### src/rtl/secuenciador_cuentas.sv
// rtl/secuenciador_cuentas.sv - timed 4-phase sequencer feeding the 4:1 count mux select and terminal-count flags
module secuenciador_cuentas #(
  parameter int ANCHO = 8,
  parameter int T0    = 3,
  parameter int T1    = 2,
  parameter int T2    = 1,
  parameter int T3    = 4
) (
  input  logic             clk,
  input  logic             reset,
  input  logic             habilitar,
  input  logic             tick,
  input  logic             reinicio_sync,
  output logic [1:0]       Seleccion,
  output logic [ANCHO-1:0] cuenta,
  output logic             D0,
  output logic             D1,
  output logic             D2,
  output logic             D3,
  output logic             fin_ciclo
);

  typedef enum logic [1:0] {F0 = 2'd0, F1 = 2'd1, F2 = 2'd2, F3 = 2'd3} fase_t;

  // A zero duration behaves as a single-tick phase.
  localparam int E0 = (T0 == 0) ? 1 : T0;
  localparam int E1 = (T1 == 0) ? 1 : T1;
  localparam int E2 = (T2 == 0) ? 1 : T2;
  localparam int E3 = (T3 == 0) ? 1 : T3;

  localparam logic [ANCHO-1:0] C0  = ANCHO'(E0 - 1);
  localparam logic [ANCHO-1:0] C1  = ANCHO'(E1 - 1);
  localparam logic [ANCHO-1:0] C2  = ANCHO'(E2 - 1);
  localparam logic [ANCHO-1:0] C3  = ANCHO'(E3 - 1);
  localparam logic [ANCHO-1:0] UNO = ANCHO'(1);

  if ((T0 > 2**ANCHO) || (T1 > 2**ANCHO) || (T2 > 2**ANCHO) || (T3 > 2**ANCHO)) begin : g_duracion_invalida
    $error("secuenciador_cuentas: phase duration exceeds 2**ANCHO");
  end

  function automatic logic [ANCHO-1:0] carga(input fase_t f);
    case (f)
      F0:      carga = C0;
      F1:      carga = C1;
      F2:      carga = C2;
      default: carga = C3;
    endcase
  endfunction

  fase_t      fase;
  logic [3:0] pulsos;

  always_ff @(posedge clk or posedge reset) begin
    if (reset) begin
      fase      <= F0;
      cuenta    <= C0;
      pulsos    <= 4'b0000;
      fin_ciclo <= 1'b0;
    end else if (reinicio_sync) begin
      fase      <= F0;
      cuenta    <= C0;
      pulsos    <= 4'b0000;
      fin_ciclo <= 1'b0;
    end else if (habilitar && tick) begin
      if (cuenta != '0) begin
        cuenta    <= cuenta - UNO;
        pulsos    <= 4'b0000;
        fin_ciclo <= 1'b0;
      end else begin
        // Last tick of the phase: flag the phase being left and load the next one.
        fase      <= fase_t'(fase + 2'd1);
        cuenta    <= carga(fase_t'(fase + 2'd1));
        pulsos    <= 4'b0001 << fase;
        fin_ciclo <= (fase == F3);
      end
    end else begin
      pulsos    <= 4'b0000;
      fin_ciclo <= 1'b0;
    end
  end

  assign Seleccion = fase;
  assign D0 = pulsos[0];
  assign D1 = pulsos[1];
  assign D2 = pulsos[2];
  assign D3 = pulsos[3];

endmodule
### config.mk
export PLATFORM = ihp-sg13g2
export DESIGN_NAME = secuenciador_cuentas
export DESIGN_NICKNAME = d
export VERILOG_FILES = /design/src/rtl/secuenciador_cuentas.sv
export SDC_FILE = /design/constraint.sdc
export NUM_CORES = 1
export LEC_CHECK = 0
export BUFFER_PORTS_ARGS = -buffer_cell sg13g2_buf_2
export CORE_AREA = 24 24 87 90
export DETAILED_ROUTE_END_ITERATION = 6
export DIE_AREA = 0 0 111 114
export GPL_TIMING_DRIVEN = 0
export SLEW_MARGIN = 30
export SYNTH_ARGS = -nofsm -noshare
export SYNTH_HDL_FRONTEND = slang
export SYNTH_SLANG_ARGS = --single-unit
### constraint.sdc
create_clock -name clk -period 2.1 [get_ports clk]
set_input_delay 0.42 -clock clk [delete_from_list [all_inputs] [get_ports clk]]
set_output_delay 0.42 -clock clk [all_outputs]
set_load 0.02 [all_outputs]
==> flow_summary.json, run 1 <==
{
  "status": "completed",
  "syn-cell-area_um2": 1280,
  "nNetsFinal": 107,
  "combPwrFrac_pct": 11.9,
  "yosys.area.top_type": "dfrbpq_1",
  "area_delta_synth_final_pct": 17.9,
  "vias": 596,
  "gp_congestion": 0.523,
  "drt_iter0_drc": 30,
  "well_tap_count": 0,
  "worstSetupPathType": "reg2reg",
  "p_per_area_nw_per_um2": 346,
  "holdPathEnd": "cuenta[2]$_DFFE_PP0P_",
  "ctsResizeCount": 0,
  "coreArea_um2": 3800,
  "endpoint_kind": "register",
  "final_area_um2": 1510,
  "multiInputGateArea_um2": 555,
  "clock_path_buffers": 2,
  "ys_warn_count": 1,
  "pwr-share-seq_pct": 72.6,
  "ys_seq_area_share_pct": 53.7,
  "cts_tree": "built",
  "r2r-start": "cuenta[0]$_DFFE_PP0P_",
  "grt_use_total_pct": 2.83,
  "register_area_um2": 686,
  "wl_metal2_mm": 1.39,
  "intPower_w": 0.000425,
  "ant_nets": 0,
  "first_global_vias": 604,
  "wl_mm": 2.50,
  "die_h_um": 114,
  "finClkSkew_ns": 0.0119,
  "switchingPower_w": 0.0000955,
  "period_needed_ns": 1.17,
  "port_buffers": 19,
  "power_switching_share_pct": 18.4,
  "drc_errors": 0,
  "wl_metal3_mm": 1.10,
  "maxCapViolCount": 0,
  "slew_violations": 0,
  "cts_setup_buffers": 0,
  "peakVddDrop_mv": 3.02,
  "wl_per_cell_um": 25.0,
  "crit_arrival_ns": 1.22,
  "synth.area.top_cells": "dfrbpq_1 54%, nor3_1 5.7%, xnor2_1 4.5%, nor2_1 4.0%, and3_1 4.0%",
  "synth_seq_cells": 14,
  "cts_hold_buf": 0,
  "fp.dieW_um": 111,
  "initial_utilization_pct": 33.6,
  "drv_fanout": 0,
  "worstPathMaxFanout": 8,
  "grt_max_degree": 9,
  "holdWs_ns": 0.321,
  "r2r-end": "pulsos[2]$_DFF_PP0_",
  "wl_metal4_um": 11,
  "dp.final_hpwl_mm": 2.02,
  "tightestPinTransition_ns": 0.252,
  "num_io_pins": 20,
  "setup_viol": 0,
  "hold_viol_final": 0,
  "clk_pin_slew_ns": 0.09,
  "synthCells": 74,
  "grt_first_pass_wirelength_mm": 3.84,
  "r2r_cells": 4,
  "drtPass1Iterations": 4,
  "clk_latency_ns": 0.18,
  "rsz0062_at_grt": "false",
  "syn_avg_cell_area_um2": 17.3,
  "synthDistinctLibCells": 22,
  "setup.worst_path.start_class": "register",
  "rrSetupSlack_ns": 0.93,
  "gr-total-overflow": 0,
  "final_common_cell": "buf_2",
  "viasPerCell": 5.96,
  "hp-start": "cuenta[2]$_DFFE_PP0P_",
  "final_cell_mix": "22 x buf_2, 14 x dfrbpq_1, 8 x nor3_1",
  "hold_class": "reg2reg",
  "htreeDepth": 1,
  "worstHoldPathCells": 2,
  "relSlewSlack_pct": 89.9,
  "place_area_um2": 1480,
  "clock_sinks": 14,
  "drive_gt1_share_pct": 26.0,
  "die_area_um2": 12700,
  "min_period_over_period_pct": 55.6,
  "cp.required_ns": 2.15,
  "setup_tns_ns": 0,
  "synthFlopType": "dfrbpq_1",
  "fillers": 260,
  "antenna_found_initial": 0,
  "std_cell_rows": 16,
  "clkPwrFrac_pct": 15.6,
  "n_antenna_cell": 0,
  "root_buffer": "buf_2",
  "syn-num-nets": 79,
  "fmax_mhz": 856,
  "p_leak_nw": 145,
  "synth_top_area_share_pct": 53.7,
  "cts_buffers": 3
}
routing by layer:
metal | vias up | part of all wire (%) | GRT usage [%]
Metal1 | 321 | - | -
Metal2 | 271 | 56 | 6.90
Metal3 | 4 | 44 | 4.69
Metal4 | 0 | 0.44 | 0
Metal5 | - | 0 | 0
worst max-delay path by stage:
| stage | start | endpoint | slack (ns) | depth (start not counted) |
|---|---|---|---|---|
| 3_3_place_gp | tick | fin_ciclo$_DFF_PP0_ | 0.95 | 4 |
| 3_5_place_dp | tick | pulsos[2]$_DFF_PP0_ | 0.93 | 4 |
| 5_1_grt | cuenta[0]$_DFFE_PP0P_ | pulsos[2]$_DFF_PP0_ | 0.83 | 4 |
| 6_report | cuenta[0]$_DFFE_PP0P_ | pulsos[2]$_DFF_PP0_ | 0.93 | 4 |
| 4_1_cts | cuenta[0]$_DFFE_PP0P_ | pulsos[2]$_DFF_PP0_ | 0.95 | 4 |
| 2_1_floorplan | cuenta[4]$_DFFE_PP0P_ | fin_ciclo$_DFF_PP0_ | 1.07 | 4 |
registers in the layout, indices dropped and copies added (netlist names):
name	flops
cuenta	8
Seleccion	2
fin_ciclo	1
pulsos	3
metrics by stage:
stage	setup WS [ns]	util (%)	std cells	power, W
after floorplan	1.07	-	74	0.000425
after global placement	0.949	38.1	93	0.000444
after detailed placement	0.932	38.9	97	0.000448
after CTS	0.945	39.6	100	0.000521
after global routing	0.834	39.6	100	0.000536
final	0.932	39.6	100	0.000520
cells in the mapped netlist (2+ instances only):
cell	number
buf_1	2
a21oi_1	5
nand2_1	3
nand4_1	2
nor2_1	7
or3_1	2
and2_1	3
dfrbpq_1	14
xnor2_1	4
nor4_1	3
inv_1	4
nor3_1	8
o21ai_1	5
and3_1	4
cell type report:
| type | count | area share [%] |
|---|---|---|
| Clock buffer | 3 | 1.81 |
| Inverter | 4 | 1.45 |
| Buffer | 2 | 0.964 |
| Timing Repair Buffer | 23 | 13.4 |
| Multi-Input combinational cell | 54 | 36.9 |
| Sequential cell | 14 | 45.5 |
power groups by stage:
stage          sequential, W  clock (W)  combinational [W]
2_1_floorplan       0.000391          0          0.0000343
3_3_place_gp        0.000387          0          0.0000576
3_5_place_dp        0.000386          0          0.0000619
4_1_cts             0.000378  0.0000808          0.0000623
5_1_grt             0.000378  0.0000901          0.0000685
6_report            0.000378  0.0000811          0.0000618
worst max-delay path, cell delays in order, from the launching register on:
cell      delay (ns)
dfrbpq_1        0.24
nand2b_2        0.19
or4_1           0.21
nor3_2          0.22
and3_1          0.18
cells by family after synthesis:
group           Yosys count  share of synthesized area [%]
simple gates             39                           30.4
flops                    14                           53.7
compound gates           10                           7.10
buf+inv                   6                           2.84
xor+xnor                  4                           4.55
mux                       1                           1.42
(Power assumes the default switching activity.)
==> run 2, diff against run 1 <==
==> constraint.sdc (replaced) <==
create_clock -name clk -period 1.2 [get_ports clk]
set_input_delay 0.24 -clock clk [delete_from_list [all_inputs] [get_ports clk]]
set_output_delay 0.24 -clock clk [all_outputs]
set_load 0.02 [all_outputs]
==> run 2 against run 1 <==
Against the previous run: clock power grew 79%; final area increased by 1.1%; utilization increased by 0.43 points; clock skew rose by 0.0038 ns; die area did not move; maximum frequency rose by 6.3%; sequential share of layout area fell by 0.37 points; worst hold slack worse by 0.044 ns; register-to-register slack worse by 0.83 ns; first-iteration DRC count increased by 47%; critical path type unchanged.
==> flow_summary.json, run 2 (synthesized netlist as in run 1, its figures left out) <==
{
  "drv_fanout": 0,
  "num_io_pins": 20,
  "clk_latency_ns": 0.18,
  "grt_max_degree": 9,
  "viasPerCell": 5.88,
  "clock_path_buffers": 2,
  "dp.final_hpwl_mm": 2.02,
  "cts_tree": "built",
  "fillers": 263,
  "std_cell_rows": 16,
  "wl_mm": 2.52,
  "final_cell_mix": "22 x buf_2, 13 x dfrbpq_1, 8 x buf_1, 8 x nor3_1, 7 x nor2_1",
  "worstSetupPathType": "reg2reg",
  "worstPathMaxFanout": 6,
  "gp_congestion": 0.523,
  "maxCapViolCount": 0,
  "setup_viol": 0,
  "fmax_mhz": 910,
  "register_area_um2": 688,
  "drt_iter0_drc": 44,
  "rrSetupSlack_ns": 0.10,
  "root_buffer": "buf_2",
  "min_period_over_period_pct": 91.6,
  "htreeDepth": 1,
  "hold_class": "in2reg",
  "p_per_area_nw_per_um2": 601,
  "rsz0062_at_grt": "false",
  "regMostFlops": "cuenta",
  "port_buffers": 19,
  "status": "completed",
  "n_antenna_cell": 0,
  "p_leak_nw": 144,
  "antenna_found_initial": 0,
  "final_common_cell": "buf_2",
  "gr-total-overflow": 0,
  "finClkSkew_ns": 0.0157,
  "peakVddDrop_mv": 5.80,
  "clock_sinks": 14,
  "cts_buffers": 3,
  "drtPass1Iterations": 4,
  "multiInputGateArea_um2": 555,
  "wl_metal4_um": 13,
  "drive_gt1_share_pct": 26.5,
  "cp.required_ns": 1.25,
  "nNetsFinal": 109,
  "metal2_usage_pct": 6.90,
  "grt-busiest-layer": "Metal2",
  "metal4_usage_pct": 0,
  "largest_reg_flops": 8,
  "first_global_vias": 604,
  "grt_use_total_pct": 2.83,
  "setup.worst_path.start_class": "register",
  "period_needed_ns": 1.10,
  "ant_nets": 0,
  "well_tap_count": 0,
  "endpoint_kind": "register",
  "setup_tns_ns": 0,
  "grt_first_pass_wirelength_mm": 3.84,
  "grt_util_metal3_pct": 4.69,
  "wl_per_cell_um": 24.7,
  "fp.dieW_um": 111,
  "hold_viol_final": 0,
  "place_area_um2": 1480,
  "die_area_um2": 12700,
  "worstHoldPathCells": 3,
  "drc_errors": 0,
  "holdWs_ns": 0.277,
  "crit_arrival_ns": 1.15,
  "initial_utilization_pct": 33.6,
  "relSlewSlack_pct": 90.3,
  "r2r_cells": 5,
  "clk_pin_slew_ns": 0.09,
  "wl_metal3_mm": 1.11,
  "tightestPinTransition_ns": 0.244,
  "wl_metal2_mm": 1.40,
  "final_area_um2": 1520,
  "slew_violations": 0,
  "area_delta_synth_final_pct": 19.2,
  "vias": 600,
  "coreArea_um2": 3800,
  "die_h_um": 114
}
run 2: cell types whose count changed in the layout (fill, tap and decap cells not counted):
cell and change:
buf_1 +2, dfrbpq_1 -1, dfrbpq_2 +1
run 2: stage by stage:
step                      util (%)  power (W)  setup WS, ns  cells
after floorplan                  -   0.000744         0.167     74
after global placement        38.1   0.000778         0.105     93
after detailed placement      38.9   0.000784        0.0840     97
after CTS                     39.6   0.000911        0.0452    100
after global routing          40.0   0.000940        0.0274    102
final                         40.0   0.000915         0.101    102
run 2: area by class of cell:
cell class,instances,share of cell area (%)
Sequential cell,14,45.2
Inverter,4,1.43
Timing Repair Buffer,25,14.2
Clock buffer,3,1.79
Multi-Input combinational cell,54,36.5
Buffer,2,0.954
run 2: layer usage:
layer | share of wire, % | vias up
Metal2 | 55 | 270
Metal1 | - | 325
Metal3 | 44 | 5
Metal4 | 0.52 | 0
Metal5 | 0 | -
run 2: critical path, cell delays in order (launching register included):
cell and delay (ns):
dfrbpq_1 0.24, or3_1 0.16, or4_1 0.22, nor3_2 0.19, buf_1 0.13, nor3_1 0.04
run 2: what timing repair did:
action,4_1_cts,5_1_grt
setup endpoints to repair,0,4
resized for setup,0,1
hold buffers,0,0
setup buffers,0,2
run 2: path summary, 6_finish.rpt:
path	from	to
max	cuenta[3]$_DFFE_PP0P_	cuenta[5]$_DFFE_PP0P_
min	reinicio_sync	Seleccion[1]$_DFFE_PP0P_
max reg2reg	cuenta[3]$_DFFE_PP0P_	cuenta[5]$_DFFE_PP0P_
min reg2reg	cuenta[2]$_DFFE_PP0P_	cuenta[2]$_DFFE_PP0P_
max in group asynchronous	reset	Seleccion[0]$_DFFE_PP0P_
min in group asynchronous	reset	pulsos[2]$_DFF_PP0_
run 2: where the power goes:
group | switching, W | total, W | internal, W
combinational | 0.0000635 | 0.000109 | 0.0000458
clock | 0.0000942 | 0.000145 | 0.0000506
sequential | 0.0000131 | 0.000661 | 0.000648
==> run 3, diff against run 2 <==
--- a/config.mk
+++ b/config.mk
@@ -6,10 +6,13 @@
 export NUM_CORES = 1
 export LEC_CHECK = 0
 export BUFFER_PORTS_ARGS = -buffer_cell sg13g2_buf_2
+export CELL_PAD_IN_SITES_DETAIL_PLACEMENT = 0
+export CELL_PAD_IN_SITES_GLOBAL_PLACEMENT = 1
 export CORE_AREA = 24 24 87 90
 export DETAILED_ROUTE_END_ITERATION = 6
 export DIE_AREA = 0 0 111 114
 export GPL_TIMING_DRIVEN = 0
+export PLACE_DENSITY_LB_ADDON = 0.1
 export SLEW_MARGIN = 30
 export SYNTH_ARGS = -nofsm -noshare
 export SYNTH_HDL_FRONTEND = slang
==> run 3 against run 2 <==
Against the previous run: combinational power about the same; clock skew fell by 0.014 ns; die area did not move; sequential power is essentially flat; count of clock-buffer cells in the layout unchanged; routed wire length grew 6.4%.
==> flow_summary.json, run 3 (synthesized netlist as in run 1, its figures left out) <==
{
  "status": "completed",
  "drive_gt1_share_pct": 26.7,
  "fp.dieW_um": 111,
  "hold_class": "in2reg",
  "cts_buffers": 3,
  "pre_cts_slack_ns": 0.0830,
  "grt_first_pass_wirelength_mm": 4.20,
  "wl_per_cell_um": 26.6,
  "setup_tns_ns": 0,
  "cp.required_ns": 1.27,
  "instances_no_fill": 101,
  "dp.final_hpwl_mm": 2.11,
  "fillers": 260,
  "clock_sinks": 14,
  "finClkSkew_ns": 0.00179,
  "final_area_um2": 1520,
  "antenna_found_initial": 0,
  "clock_path_buffers": 2,
  "switchingPower_w": 0.000171,
  "drtPass1Iterations": 4,
  "nNetsFinal": 108,
  "clk_pin_slew_ns": 0.08,
  "initial_utilization_pct": 33.6,
  "period_needed_ns": 1.10,
  "relSlewSlack_pct": 89.5,
  "power_switching_share_pct": 18.7,
  "wl_mm": 2.68,
  "grt_max_degree": 9,
  "well_tap_count": 0,
  "hold_viol_final": 0,
  "place_area_um2": 1480,
  "crit_arrival_ns": 1.17,
  "r2r_cells": 5,
  "endpoint_kind": "register",
  "viasPerCell": 6.05,
  "n_antenna_cell": 0,
  "first_global_vias": 617,
  "die_h_um": 114,
  "holdWs_ns": 0.288,
  "grt_use_total_pct": 3.06,
  "fmax_mhz": 907,
  "worstHoldPathCells": 3,
  "placed_cells": 97,
  "p_leak_nw": 145,
  "peakVddDrop_mv": 3.74,
  "min_period_over_period_pct": 91.9,
  "coreArea_um2": 3800,
  "htreeDepth": 1,
  "final_common_cell": "buf_2",
  "die_area_um2": 12700,
  "vias": 611,
  "setup.worst_path.start_class": "register",
  "combPwrFrac_pct": 11.9,
  "intPower_w": 0.000744,
  "root_buffer": "buf_2",
  "drt_iter0_drc": 27,
  "clk_latency_ns": 0.18,
  "slew_violations": 0,
  "worstSetupPathType": "reg2reg",
  "ant_nets": 0,
  "std_cell_rows": 16,
  "port_buffers": 19,
  "crit_start": "cuenta[4]$_DFFE_PP0P_",
  "setup_viol": 0,
  "drc_errors": 0,
  "gp_congestion": 0.495,
  "gr-total-overflow": 0,
  "rsz0062_at_grt": "false",
  "hp-start": "reinicio_sync",
  "regMostFlops": "cuenta",
  "cts_tree": "built",
  "p_per_area_nw_per_um2": 604,
  "area_delta_synth_final_pct": 18.6,
  "clkPwrFrac_pct": 15.9,
  "pwr-share-seq_pct": 72.2,
  "maxCapViolCount": 0,
  "tightestPinTransition_ns": 0.262,
  "r2r-start": "cuenta[4]$_DFFE_PP0P_",
  "worstPathMaxFanout": 5,
  "fin_ws_ns": 0.0975,
  "largest_reg_flops": 8,
  "drv_fanout": 0,
  "final_cell_mix": "23 x buf_2, 14 x dfrbpq_1, 8 x nor3_1",
  "num_io_pins": 20
}
==> run 3: cell count changes in the layout (fill, tap and decap cells not counted), sizes merged <==
| cell | change |
|---|---|
| buf | -1 |
==> run 3: layer usage <==
metal   GRT usage [%]  wire, um  up-vias
Metal1              -         -      326
Metal2           7.79      1460      280
Metal3           4.86      1210        5
Metal4              0        14        0
Metal5              0         0        -
==> run 3: worst max-delay path, stage by stage (launching register included) <==
cell and delay [ns]:
dfrbpq_1 0.24, or3_1 0.18, or4_1 0.22, nor3_2 0.17, buf_2 0.14, nor3_1 0.05
==> run 3: timing repair <==
action                                 4_1_cts  5_1_grt
setup endpoints to repair                    0        4
hold buffers                                 0        0
endpoints found under the hold margin        0        0
setup buffers                                0        1
gates resized for setup                      0        0
==> run 3: final cells by class <==
class | count | area (um^2) | share of cell area [%]
sequential | 14 | 686 | 45.3
buffer | 2 | 14.5 | 0.958
multi-input combinational | 54 | 555 | 36.6
inverter | 4 | 21.8 | 1.44
timing repair buffer | 24 | 210 | 13.9
clock buffer | 3 | 27.2 | 1.80
==> run 3: final timing paths <==
| path | slack, ns | endpoint |
|---|---|---|
| max | 0.1 | cuenta[5]$_DFFE_PP0P_ |
| min | 0.29 | pulsos[2]$_DFF_PP0_ |
| max reg2reg | 0.1 | cuenta[5]$_DFFE_PP0P_ |
| min reg2reg | 0.34 | pulsos[1]$_DFF_PP0_ |
| max in group asynchronous | 0.61 | cuenta[7]$_DFFE_PP0P_ |
| min in group asynchronous | 0.47 | pulsos[0]$_DFF_PP0_ |
==> run 3: power groups by stage <==
stage / clock [W] / sequential, W / combinational [W]
6_report: 0.000146 / 0.000660 / 0.000109
5_1_grt: 0.000165 / 0.000660 / 0.000123
3_5_place_dp: 0 / 0.000676 / 0.000109
2_1_floorplan: 0 / 0.000684 / 0.0000600
4_1_cts: 0.000152 / 0.000660 / 0.000110
3_3_place_gp: 0 / 0.000677 / 0.000103
==> run 3: per-stage QoR <==
| stage | utilization (%) | power, W |
|---|---|---|
| detailed placement | 38.9 | 0.000785 |
| finish | 39.8 | 0.000915 |
| global route | 39.8 | 0.000949 |
| CTS | 39.6 | 0.000922 |
| global placement | 38.1 | 0.000780 |
| floorplan | - | 0.000744 |
